[src/rtl/axis_pixel_bram_writer_pkg.sv]
// axis_pixel_pkg: shared lane geometry, direction indices and FSM states for the pixel BRAM writer
package axis_pixel_pkg;
  localparam int LANE_W = 16;
  localparam int NUM_LANES = 9;
  localparam int BEAT_W = NUM_LANES * LANE_W;
  localparam int LANE_C0 = 0;
  localparam int LANE_N = 1;
  localparam int LANE_NE = 2;
  localparam int LANE_E = 3;
  localparam int LANE_SE = 4;
  localparam int LANE_S = 5;
  localparam int LANE_SW = 6;
  localparam int LANE_W_DIR = 7;
  localparam int LANE_NW = 8;
  typedef enum logic [1:0] {IDLE, RECV, DRAIN, DONE} state_e;
endpackage

[src/rtl/axis_pixel_bram_writer_if.sv]
// axis_pixel_bram_writer_if: AXI-Stream beat bus carrying nine packed lattice lanes
interface axis_pixel_bram_writer_if;
  import axis_pixel_pkg::*;
  logic tvalid;
  logic tready;
  logic [BEAT_W-1:0] tdata;
  logic [BEAT_W/8-1:0] tstrb;
  logic tlast;
  modport master (output tvalid, tdata, tstrb, tlast, input tready);
  modport slave (input tvalid, tdata, tstrb, tlast, output tready);
endinterface

[src/rtl/axis_pixel_bram_writer.sv]
// axis_pixel_bram_writer: AXIS slave writing each beat's nine lanes to direction BRAMs at sequential addresses
module axis_pixel_bram_writer
  import axis_pixel_pkg::*;
#(
  parameter int DATA_WIDTH = LANE_W,
  parameter int DEPTH = 2500,
  parameter int ADDRESS_WIDTH = 12
) (
  input  logic s00_axis_aclk,
  input  logic s00_axis_areset,
  input  logic frame_arm,
  axis_pixel_bram_writer_if.slave s00_axis,
  output logic [ADDRESS_WIDTH-1:0] wr_addr,
  output logic [NUM_LANES-1:0] wr_en,
  output logic [BEAT_W-1:0] wr_data,
  output logic busy,
  output logic frame_done,
  output logic frame_err,
  output logic [ADDRESS_WIDTH:0] beat_count
);
  localparam int SB = DATA_WIDTH / 8;
  localparam logic [ADDRESS_WIDTH:0] LAST = (ADDRESS_WIDTH + 1)'(DEPTH - 1);
  state_e state_q;
  logic tready_q, done_q, err_q;
  logic [NUM_LANES-1:0] wr_en_q, lane_full, lane_part;
  logic [ADDRESS_WIDTH-1:0] wr_addr_q;
  logic [BEAT_W-1:0] wr_data_q;
  logic [ADDRESS_WIDTH:0] count_q;
  logic hs;
  // a lane is written only with both byte strobes; a half strobe is a framing error
  for (genvar k = 0; k < NUM_LANES; k++) begin : g_lane
    assign lane_full[k] = &s00_axis.tstrb[k*SB +: SB];
    assign lane_part[k] = |s00_axis.tstrb[k*SB +: SB] && !lane_full[k];
  end
  assign hs = s00_axis.tvalid && tready_q;
  always_ff @(posedge s00_axis_aclk) begin
    if (s00_axis_areset) begin
      state_q <= IDLE;
      tready_q <= 1'b0;
      done_q <= 1'b0;
      err_q <= 1'b0;
      wr_en_q <= '0;
      wr_addr_q <= '0;
      wr_data_q <= '0;
      count_q <= '0;
    end else begin
      wr_en_q <= '0;
      done_q <= 1'b0;
      case (state_q)
        IDLE: if (frame_arm) begin
          state_q <= RECV;
          tready_q <= 1'b1;
          count_q <= '0;
          err_q <= 1'b0;
        end
        RECV: if (hs) begin
          wr_addr_q <= count_q[ADDRESS_WIDTH-1:0];
          wr_data_q <= s00_axis.tdata;
          wr_en_q <= lane_full;
          count_q <= count_q + 1'b1;
          if (|lane_part || (s00_axis.tlast != (count_q == LAST))) err_q <= 1'b1;
          if (s00_axis.tlast) begin
            state_q <= DONE;
            tready_q <= 1'b0;
            done_q <= 1'b1;
          end else if (count_q == LAST) state_q <= DRAIN;
        end
        // count already sits at DEPTH here; surplus beats are swallowed until tlast
        DRAIN: if (hs && s00_axis.tlast) begin
          state_q <= DONE;
          tready_q <= 1'b0;
          done_q <= 1'b1;
        end
        default: state_q <= IDLE;
      endcase
    end
  end
  assign s00_axis.tready = tready_q;
  assign wr_addr = wr_addr_q;
  assign wr_en = wr_en_q;
  assign wr_data = wr_data_q;
  assign busy = state_q == RECV || state_q == DRAIN;
  assign frame_done = done_q;
  assign frame_err = err_q;
  assign beat_count = count_q;
endmodule

[src/flat_wrapper.sv]
// flat-port wrapper written by rule: the top's interface ports become plain ports
module axis_pixel_bram_writer_flat import axis_pixel_pkg::*;
#(
  parameter int DATA_WIDTH = LANE_W,
  parameter int DEPTH = 2500,
  parameter int ADDRESS_WIDTH = 12
)
  (s00_axis_aclk, s00_axis_areset, frame_arm, wr_addr, wr_en, wr_data, busy, frame_done, frame_err, beat_count, s00_axis_tvalid, s00_axis_tdata, s00_axis_tstrb, s00_axis_tlast, s00_axis_tready);
  axis_pixel_bram_writer_if s00_axis_i ();
  input  logic s00_axis_aclk;
  input  logic s00_axis_areset;
  input  logic frame_arm;
  output logic [ADDRESS_WIDTH-1:0] wr_addr;
  output logic [NUM_LANES-1:0] wr_en;
  output logic [BEAT_W-1:0] wr_data;
  output logic busy;
  output logic frame_done;
  output logic frame_err;
  output logic [ADDRESS_WIDTH:0] beat_count;
  input wire logic [$bits(s00_axis_i.tvalid)-1:0] s00_axis_tvalid;
  input wire logic [$bits(s00_axis_i.tdata)-1:0] s00_axis_tdata;
  input wire logic [$bits(s00_axis_i.tstrb)-1:0] s00_axis_tstrb;
  input wire logic [$bits(s00_axis_i.tlast)-1:0] s00_axis_tlast;
  output wire logic [$bits(s00_axis_i.tready)-1:0] s00_axis_tready;
  assign s00_axis_i.tvalid = s00_axis_tvalid;
  assign s00_axis_i.tdata = s00_axis_tdata;
  assign s00_axis_i.tstrb = s00_axis_tstrb;
  assign s00_axis_i.tlast = s00_axis_tlast;
  assign s00_axis_tready = s00_axis_i.tready;
  axis_pixel_bram_writer #(.DATA_WIDTH(DATA_WIDTH), .DEPTH(DEPTH), .ADDRESS_WIDTH(ADDRESS_WIDTH)) u_core (.s00_axis_aclk(s00_axis_aclk), .s00_axis_areset(s00_axis_areset), .frame_arm(frame_arm), .s00_axis(s00_axis_i), .wr_addr(wr_addr), .wr_en(wr_en), .wr_data(wr_data), .busy(busy), .frame_done(frame_done), .frame_err(frame_err), .beat_count(beat_count));
endmodule
[config.mk]
export PLATFORM = ihp-sg13g2
export DESIGN_NAME = axis_pixel_bram_writer_flat
export DESIGN_NICKNAME = d
export VERILOG_FILES = /design/src/rtl/axis_pixel_bram_writer_pkg.sv /design/src/rtl/axis_pixel_bram_writer_if.sv /design/src/rtl/axis_pixel_bram_writer.sv /design/src/flat_wrapper.sv
export SDC_FILE = /design/constraint.sdc
export NUM_CORES = 1
export LEC_CHECK = 0
export BUFFER_PORTS_ARGS = -buffer_cell sg13g2_buf_2
export CAP_MARGIN = 0
export CORE_MARGIN = 25
export CORE_UTILIZATION = 46
export DETAILED_ROUTE_END_ITERATION = 10
export PLACE_DENSITY = 0.82
export REMOVE_ABC_BUFFERS = 1
export SLEW_MARGIN = 20
export SYNTH_ARGS = -nofsm -noshare
export SYNTH_HDL_FRONTEND = slang
export SYNTH_SLANG_ARGS = --single-unit
[constraint.sdc]
create_clock -name s00_axis_aclk -period 1.1 [get_ports s00_axis_aclk]
set_clock_uncertainty 0.1 [all_clocks]
set_input_delay 0.055 -clock s00_axis_aclk [delete_from_list [all_inputs] [get_ports s00_axis_aclk]]
set_output_delay 0.055 -clock s00_axis_aclk [all_outputs]
set_load 0.05 [all_outputs]
Word-level counts from Yosys, hierarchy flattened
Cells that the tools add are included.
{ "op_classes": {"eq_ne": 10, "reduce_logical": 50, "addsub": 1, "mux": 22, "bitwise_logic": 2} }
{ "op_table": {"columns": ["op", "n"], "rows": [
  ["$mux 13", 2],
  ["$pmux 13 s2", 1],
  ["$reduce_and 2->1", 10],
  ["$reduce_or 2->1", 9],
  ["$add 13x1->13 const B", 1],
  ["$eq 13x12->1 const B", 1],
  ["$logic_and 1x1->1", 11],
  ["$mux 1", 10],
  ["$mux 2", 5],
  ["$logic_not 1->1", 9],
  ["$reduce_or 9->1", 1],
  ["$reduce_and 4->1", 2],
  ["$ne 2x1->1 const B", 3],
  ["$pmux 2 s3", 1],
  ["$reduce_and 5->1", 1],
  ["$ne 2x2->1 const B", 2],
  ["$pmux 1 s2", 2],
  ["$ne 3x2->1 const B", 1],
  ["$pmux 1 s3", 1],
  ["$reduce_and 3->1", 1],
  ["$reduce_bool 3->1", 1],
  ["$reduce_or 3->1", 1],
  ["$eq 2x1->1 const B", 1],
  ["$eq 2x2->1 const B", 1],
  ["other kinds (5)", 7]
]} }
{ "totals": {"out_inout_bits": 182, "wordCells": 93, "input_bits": 167, "reg_bits": 183} }

Logic depth before layout (Yosys ltp)
Gate-level depths: netlist of run 1.
{ "depth": {"ltp_word": 8, "mapped_depth": 8} }

Least setup slack after synthesis of run 1
No wires, ideal clock.
{ "synth_timing": {"kind": "register to register", "from": "reg u_core.count_q[4], in the netlist u_core.beat_count[4]", "to": "reg u_core.count_q[10], in the netlist u_core.beat_count[10]", "required_ns": 0.877, "synth_period_minus_slack_ns": 1.266, "stages_incl_launch_ff": 6, "setup_slack_ns": -0.166, "setup_ns": 0.123, "arrival_ns": 1.043, "path_cell_list": "dfrbpq_1 -> and4_1 -> nor2b_2 -> nand4_1 -> xor2_1 -> nor2_1"} }
{ "synth_via": {"elab_chain_len": 3} }
{ "synth_lines": {"columns": ["element", "line_no", "text"], "rows": [
  ["from (decl)", "axis_pixel_bram_writer.sv:28", "logic [ADDRESS_WIDTH:0] count_q;"],
  ["from (signal assigned)", "axis_pixel_bram_writer.sv:60", "count_q <= count_q + 1'b1;"],
  ["$add 13x1->13", "axis_pixel_bram_writer.sv:60", null],
  ["$mux 13", "axis_pixel_bram_writer.sv:56", "RECV: if (hs) begin"],
  ["$pmux 13 s2", "axis_pixel_bram_writer.sv:49", "case (state_q)"]
]} }
No other way between the ends. The select of a mux whose other input is x is not followed.
A chain may end at the register's enable or synchronous reset.

Worst setup path in the final report of run 1
{ "layout_timing": {"from": "reg u_core.count_q[2], in the netlist u_core.beat_count[2]", "to": "reg u_core.count_q[10], in the netlist u_core.beat_count[10]"} }
Same word-level chain as after synthesis.

==> results of run 1 <==
==> layer usage <==
metal / wire length, um / global-route usage (%) / share of wire [%] / vias to the layer above
Metal2: 32500 / 31.3 / 51 / 4823
Metal3: 24800 / 18.2 / 39 / 666
Metal1: - / - / - / 4371
Metal4: 5820 / 0.925 / 9.2 / 14
Metal5: 78 / 0 / 0.12 / -
==> worst paths after layout <==
path,from,to,slack [ps]
max,u_core.beat_count[2],u_core.beat_count[10],-180
min,s00_axis_tdata[134],u_core.wr_data[134],140
max reg2reg,u_core.beat_count[2],u_core.beat_count[10],-180
min reg2reg,u_core.wr_data[120],u_core.wr_data[120],190
==> tightest hold or removal path, stage by stage <==
cell	delay (ps)
dlygate4sd3_1	360
buf_2	80
nand2_2	40
a21oi_2	40
==> cell families (layout without fill, tap and decap cells) <==
| logic type | Yosys count | count (layout) | synth area share, % |
|---|---|---|---|
| simple gates | 380 | 380 | 21.0 |
| flops | 183 | 183 | 56.8 |
| compound gates | 168 | 168 | 13.2 |
| buf+inv | 64 | 745 | 7.06 |
| xor+xnor | 22 | 22 | 2.02 |
| other cells | 1 | 183 | 0.0460 |
==> area by class of cell <==
cell class / count / share of cell area [%]
Multi-Input combinational cell: 570 / 23.4
Clock buffer: 49 / 5.32
Timing Repair Buffer: 683 / 34.6
Clock inverter: 9 / 0.173
Inverter: 4 / 0.0771
Sequential cell: 183 / 31.8
Tie cell: 183 / 4.70
==> power groups by stage <==
stage	Sequential (W)	Clock, W	Combinational, W
2_1_floorplan	0.00949	0	0.000343
3_3_place_gp	0.00929	0	0.00112
3_5_place_dp	0.00930	0	0.00114
4_1_cts	0.00922	0.00654	0.00155
5_1_grt	0.00924	0.00693	0.00210
6_report	0.00924	0.00667	0.00203
==> sequential cells by signal, indices dropped and copies added, names as in the netlist <==
register and cells:
u_core.s00_axis.tready 1, u_core.wr_data 144, u_core.beat_count 13, u_core.wr_addr 12, u_core.frame_done 1, u_core.state_q 2
u_core.wr_en 9, u_core.frame_err 1
==> metrics by stage <==
stage | TNS [ps] | instance area (um^2) | util (%) | hold slack, ps
global placement | -115 | 20800 | 62.1 | 121
detailed placement | -2870 | 20800 | 62.1 | 125
finish | -4560 | 28300 | 84.3 | 135
floorplan | -386750 | 16000 | - | 4.90
CTS | -135 | 25400 | 75.6 | 89.2
global route | -13670 | 28300 | 84.3 | 115
==> Yosys cell counts (4+ instances only) <==
cell,instances,share of area [%]
nand3_1,10,0.57
a21oi_1,60,3.4
nor2_1,14,0.64
buf_8,6,0.90
xnor2_1,11,1.0
buf_4,5,0.46
nand4_1,6,0.41
nand2_1,219,10
dfrbpq_1,183,57
and2_1,5,0.29
inv_1,4,0.14
a21oi_2,101,9.3
and4_1,10,0.92
o21ai_1,6,0.34
buf_1,20,0.92
buf_16,13,3.7
nand2_2,102,7.0
xor2_1,11,1.0
buf_2,16,0.92
==> what timing repair did <==
| item | 4_1_cts | 5_1_grt |
|---|---|---|
| hold buffers | 166 | 0 |
| pin swaps | 5 | 185 |
| cloned | 0 | 0 |
| setup endpoints to repair | 130 | 164 |
| hold endpoints to repair | 175 | 0 |
| resized for setup | 31 | 352 |
| setup buffers | 7 | 31 |
==> out/summary.txt, run 1 <==
outcome: finished, violations left
failing checks: max-fanout violations, negative setup slack
Clock Latency Late Sink: 370 ps
Root Driver: buf_8
count of final hold-check violations: 0
sw frac: 19.0%
required time worst endpoint: 1240 ps
Setup CP Type: reg2reg
DPL Wire Length: 33900 um
placed cell count: 1421
worst-case reg-to-reg path depth: 5
Die Wd: 235 um
DR pass1 iterations: 5
average size of a mapped cell: 19.3 um^2
initial antenna violation count: 0
Cell Area, Synth: 0.0158 mm^2
# DRC: 0
first-pass GRT wire length: 75300 um
GP Congestion: 0.622
Clock transition at path regs: 30 ps
critical path depth in cells: 5
io pins: 349
CTS HTree Levels: 5
number of max-cap violations: 0
Largest stage delay, worst path: 220 ps
Tightest Pin Transition: 295 ps
largest net degree at the start of global routing: 17
worst ir drop on vdd: 8.12 mV
Slowest-stage cell, CP: nor2b_2
die area: 0.0554 mm^2
Core Box Area: 0.0335 mm^2
RSZ-0062 raised after global routing: yes
CTS tree: done
overall routed net length: 63200 um
Syn. warnings: 1
total track usage: 12.2%
row count: 48
# nets final: 1841
Crit path arrival time: 1420 ps
Power, Total: 0.0179 W
sequential share of power: 51.5%
area grow syn2layout: 78.9%
crit-path leading delay family: simple AND/OR/NAND/NOR gates
Primary FF master, synth: dfrbpq_1
initial drt markers: 999
WL/cell: 37.6 um
startpoint types: flip-flop
vias in the first global route: 9291
clock tree buffer depth: 3
IO buf count: 348
CTS Buf Count: 49
Final Cycle Share: 117%
final setup fails: 145
worst path bufs/invs: 0
Worst slew margin: 88.2%
Logic pwr share: 11.3%
Crit Path Max Fanout: 6
ANT nets after route: 0
synth unique cells: 30
Int Power: 0.0145 W
# diodes: 0
Static Leakage: 700 nW
multi-input logic area: 0.00660 mm^2
post-layout min period: 1280 ps
DP Worst Slack: -69.4 ps
Via density: 5.87
# clock sinks: 183
Switch Pwr: 0.00340 W
Clock Power Share: 37.2%
fin worst setup slack: -182 ps
most frequent cells in the layout: buf_2 (362), nand2_2 (266), tiehi (183), dfrbpq_1 (179), dlygate4sd3_1 (166)
FF+latch area: 0.00897 mm^2
grt ovf: 0
worst hold path cell count: 4
Worst Hold Class: in2reg
Cell Chain, Critical Path: and4_1, nor2b_2, nand4_1, xor2_1, nor2_1
fmax: 780 MHz
Pwr per Cell Area: 635 mW/mm^2
max-fanout violation count: 1
initial core utilization: 47.1%
CP Capture Type: flip-flop
Slew Viols, Final: 0
Cell Count, Final, Fillers Out: 1681
total of fill cells in the finished design: 927
fraction of layout cells with a size suffix above 1: 55.6%
vias post-DR: 9874
commonest non-fill, non-tap cell in the layout: buf_2
Die Y: 235 um
Tap Count: 0
Seq/Total Area, Yosys: 56.8%
post-synthesis sequential element count: 183
Cells after Synth: 818
(Power assumes the default switching activity.)
==> run 2, diff against run 1 <==
- CORE_UTILIZATION: 46 -> 55
- PLACE_DENSITY: 0.82 -> 0.92
- clock period: 1.1 -> 1.6 ns (I/O delays scaled with it)
==> run 2 against run 1 <==
  * The run ends with max-fanout violations unresolved
  * Setup slack gained 190 ps
  * Combinational power fell by 47%
  * Register-to-register slack improved by 190 ps
  * Maximum frequency fell by 20%
  * Cell count down 3.9%
  * First-iteration DRC count up 4.6%
  * Critical path type unchanged
  * Highest routed layer unchanged
==> out/summary.txt, run 2 (synthesized netlist as in run 1, its figures left out) <==
outcome: finished, violations left
failing checks: max-fanout violations
Int Power: 0.00976 W
required time worst endpoint: 1750 ps
IO buf count: 348
worst ir drop on vdd: 14.5 mV
number of max-cap violations: 0
vias post-DR: 10000
Setup TNS: 0 ps
Clock transition at path regs: 30 ps
Tap Count: 0
Clock Latency Late Sink: 370 ps
overall routed net length: 59600 um
# DRC: 0
vias in the first global route: 9617
first-pass GRT wire length: 83500 um
worst path bufs/invs: 2
DPL Wire Length: 33200 um
initial drt markers: 1045
Worst Hold Class: in2reg
io pins: 349
Static Leakage: 509 nW
startpoint types: flip-flop
GP Congestion: 0.622
total track usage: 15.8%
die area: 0.0482 mm^2
fmax: 627 MHz
Die Y: 219 um
Via density: 6.20
Tightest Pin Transition: 283 ps
grt ovf: 0
Clock Power Share: 38.3%
Worst slew margin: 88.7%
count of final hold-check violations: 0
fraction of layout cells with a size suffix above 1: 39.1%
Largest stage delay, worst path: 400 ps
initial antenna violation count: 0
clock tree buffer depth: 3
CTS HTree Levels: 5
ANT nets after route: 0
largest net degree at the start of global routing: 17
Core Box Area: 0.0281 mm^2
CTS Buf Count: 49
crit-path leading delay family: simple AND/OR/NAND/NOR gates
Switch Pwr: 0.00227 W
WL/cell: 36.9 um
# clock sinks: 183
Slew Viols, Final: 0
row count: 44
Final Cycle Share: 99.7%
Crit path arrival time: 1740 ps
Pwr per Cell Area: 494 mW/mm^2
CTS tree: done
Root Driver: buf_8
area grow syn2layout: 54.1%
max FFs per register: 144
Die Wd: 219 um
final setup fails: 0
total of fill cells in the finished design: 714
# nets final: 1775
initial core utilization: 56.2%
Crit Path Max Fanout: 8
Metal2 wire length: 29000 um
# diodes: 0
post-layout min period: 1600 ps
Logic pwr share: 8.9%
most frequent cells in the layout: buf_2 (364), nand2_1 (218), tiehi (183), dfrbpq_1 (181), dlygate4sd3_1 (168)
CP Capture Type: flip-flop
commonest non-fill, non-tap cell in the layout: buf_2
Final Core Density: 86.6%
Setup CP Type: reg2reg
max-fanout violation count: 1
DR pass1 iterations: 5
sequential share of power: 52.8%
Hold Slack: 150 ps
Metal3 wire len: 24000 um
Metal4 WL post-DR: 6530 um
Slowest-stage cell, CP: dlygate4sd3_1
Cell Chain, Critical Path: buf_2, nor2_1, nand2_1, nand2_2, or2_1, a21oi_1, dlygate4sd3_1
sw frac: 18.9%
[run 2: cell types whose count changed in the layout (fill, tap and decap cells not counted), moves of 13 or more]
| cell | delta |
|---|---|
| nand2_2 | -163 |
| buf_16 | -56 |
| a21oi_2 | -51 |
| nand2_1 | +163 |
| buf_1 | +13 |
| buf_8 | -26 |
| a21oi_1 | +51 |
[run 2: path summary, 6_finish.rpt]
check | start | endpoint | slack, ps | cells past startpoint
worst min register to register | u_core.wr_data[111] | u_core.wr_data[111] | 210 | 2
worst min-delay path | s00_axis_tdata[98] | u_core.wr_data[98] | 150 | 4
worst max register to register | u_core.state_q[0] | u_core.frame_err | 5 | 7
worst max-delay path | u_core.state_q[0] | u_core.frame_err | 5 | 7
[run 2: metrics by stage]
step / instances / cell area [um^2] / worst slack, ps / power [W]
5_1_grt: 1615 / 24300 / -64.4 / 0.0122
3_5_place_dp: 1384 / 20000 / 262 / 0.00710
2_1_floorplan: 940 / 16000 / -1900 / 0.00676
6_report: 1615 / 24300 / 4.95 / 0.0120
4_1_cts: 1610 / 24300 / 43.7 / 0.0118
3_3_place_gp: 1384 / 20000 / 350 / 0.00708
[run 2: what timing repair did]
action                                  4_1_cts  5_1_grt
gates resized for setup                       0        7
setup buffers                                 0        5
endpoints found under the setup margin        0       10
hold buffers                                168        0
hold endpoints to repair                    164        0
[run 2: layout make-up]
type | instances | area, um^2 | share of cell area (%)
Sequential cell | 183 | 8970 | 36.9
Timing Repair Buffer | 617 | 6750 | 27.7
Multi-Input combinational cell | 570 | 5710 | 23.5
Clock buffer | 49 | 1500 | 6.18
Tie cell | 183 | 1330 | 5.46
Clock inverter | 9 | 49.0 | 0.201
Inverter | 4 | 21.8 | 0.0895
[run 2: per-layer routing]
metal   part of all wire, %  vias to the layer above  global-route usage, %
Metal1                    -                     4223                      -
Metal2                   49                     4916                   41.2
Metal3                   40                      850                   22.0
Metal4                   11                       24                   2.49
Metal5                 0.23                        -                      0
[run 2: power groups by stage]
stage / combinational [W] / sequential (W) / clock [W]
floorplan: 0.000236 / 0.00653 / 0
global placement: 0.000691 / 0.00639 / 0
detailed placement: 0.000707 / 0.00640 / 0
CTS: 0.000970 / 0.00634 / 0.00447
global route: 0.00111 / 0.00635 / 0.00478
finish: 0.00107 / 0.00635 / 0.00461
[run 2: worst min-delay path, cell delays in order]
cell           delay (ps)
dlygate4sd3_1         360
buf_2                  80
nand2_2                30
a21oi_2                40
==> run 3, diff against run 2 <==
- PLACE_DENSITY: 0.92 -> 0.88
==> run 3 against run 2 <==
  * The flow still finishes with violations (max-fanout violations)
  * Die area stayed put
  * Global-route usage is 0.42 points lower
  * Combinational power hardly changed
  * Maximum frequency is 3.8% higher
  * Cell count is 0.25% lower
  * Core utilization is 0.071 points lower
  * Setup slack better by 58 ps
  * Clock-buffer cell count stayed put
  * Sequential share of layout area hardly changed
  * Largest power group unchanged
==> out/summary.txt, run 3 (synthesized netlist as in run 1, its figures left out) <==
Int Power: 0.00976 W
Worst Hold Class: in2reg
required time worst endpoint: 1750 ps
Worst slew margin: 89.4%
# clock sinks: 183
sequential share of power: 53.0%
Tap Count: 0
total of fill cells in the finished design: 762
CTS HTree Levels: 5
Clock Power Share: 38.1%
GP Congestion: 0.627
sw frac: 18.5%
Switch Pwr: 0.00221 W
initial core utilization: 56.2%
placed instance area: 0.0200 mm^2
Logic pwr share: 8.9%
io pins: 349
crit-path leading delay family: buffers and inverters
DPL Wire Length: 33700 um
worst hold path cell count: 3
final setup fails: 0
Via density: 6.01
Cell Chain, Critical Path: buf_1, nand3_1, a21oi_2, nor2_1, or2_1, a21oi_1, dlygate4sd3_1
vias post-DR: 9690
design area: 0.0243 mm^2
initial antenna violation count: 0
fraction of layout cells with a size suffix above 1: 39.2%
WL/cell: 35.6 um
# nets final: 1771
number of max-cap violations: 0
CP Capture Type: flip-flop
die area: 0.0482 mm^2
Register-to-Register Setup Slack: 60 ps
area grow syn2layout: 53.9%
Tightest Pin Transition: 266 ps
Setup CP Type: reg2reg
initial drt markers: 997
Setup TNS: 0 ps
Slowest-stage cell, CP: dlygate4sd3_1
clock tree buffer depth: 3
total track usage: 15.4%
worst-case reg-to-reg path depth: 7
Slew Viols, Final: 0
CTS tree: done
Clock transition at path regs: 30 ps
fmax: 650 MHz
row count: 44
startpoint types: flip-flop
outcome: finished, violations left
Largest stage delay, worst path: 390 ps
worst path bufs/invs: 2
Die Wd: 219 um
Die Y: 219 um
# diodes: 0
count of final hold-check violations: 0
failing checks: max-fanout violations
multi-input logic area: 0.00571 mm^2
largest net degree at the start of global routing: 17
# DRC: 0
most frequent cells in the layout: buf_2 (362), nand2_1 (218), tiehi (183), dfrbpq_1 (179), dlygate4sd3_1 (167)
vias in the first global route: 9426
post-layout min period: 1540 ps
Crit Path Max Fanout: 7
Core Box Area: 0.0281 mm^2
max FFs per register: 144
CTS Buf Count: 49
first-pass GRT wire length: 81500 um
ANT nets after route: 0
Clock Latency Late Sink: 370 ps
IO buf count: 348
critical path depth in cells: 7
DR pass1 iterations: 5
worst ir drop on vdd: 11.0 mV
commonest non-fill, non-tap cell in the layout: buf_2
FF+latch area: 0.00897 mm^2
max-fanout violation count: 1
Crit path arrival time: 1690 ps
Power, Total: 0.0120 W
Root Driver: buf_8
Static Leakage: 503 nW
overall routed net length: 57400 um
Final Cycle Share: 96.1%
grt ovf: 0
Pwr per Cell Area: 492 mW/mm^2
==> run 3: cell types whose count changed in the layout (fill, tap and decap cells not counted), sizes merged <==
cell	change
buf	-3
dlygate4sd3	-1
==> run 3: cell type report <==
cell class	count	share of cell area [%]
Inverter	4	0.0895
Clock inverter	9	0.201
Timing Repair Buffer	613	27.7
Tie cell	183	5.46
Multi-Input combinational cell	570	23.5
Clock buffer	49	6.19
Sequential cell	183	36.9
==> run 3: through the flow <==
step / instances / util, % / setup slack, ps / hold WS (ps)
detailed placement: 1381 / 71.1 / 68.5 / 150
finish: 1611 / 86.5 / 62.7 / 28.2
global placement: 1378 / 71.0 / 311 / 147
floorplan: 940 / - / -1900 / 29.9
CTS: 1606 / 86.3 / 28.8 / 9.90
global route: 1611 / 86.5 / -15.9 / 23.0
==> run 3: timing repair <==
item,in CTS,in global routing
setup buffers,0,5
setup endpoints to repair,0,9
hold buffers,167,0
gates resized for setup,0,7
endpoints found under the hold margin,164,0
==> run 3: final timing paths <==
kind | to | startpoint
worst max register to register | u_core.frame_err | u_core.state_q[0]
worst min-delay path | u_core.wr_data[117] | s00_axis_areset
worst min register to register | u_core.wr_addr[3] | u_core.wr_addr[3]
worst max-delay path | u_core.frame_err | u_core.state_q[0]
==> run 3: power groups by stage <==
stage	Sequential, W	Combinational [W]	Clock, W
after floorplan	0.00653	0.000236	0
after global placement	0.00639	0.000697	0
after detailed placement	0.00640	0.000711	0
after CTS	0.00634	0.000973	0.00447
after global routing	0.00635	0.00111	0.00474
final	0.00635	0.00106	0.00456
==> run 3: per-layer routing <==
layer	global-route usage (%)	share of wire (%)	wire, um	up-vias
Metal1	-	-	-	4223
Metal3	20.7	39	22300	764
Metal2	40.7	50	29000	4679
Metal4	2.51	10	5860	24
Metal5	0.108	0.45	258	-
==> run 3: worst register-to-register path, stage delays in order (launching register included) <==
cell and delay, ps:
dfrbpq_1 190, buf_1 160, nand3_1 180, a21oi_2 150
nor2_1 60, or2_1 110, a21oi_1 90, dlygate4sd3_1 390
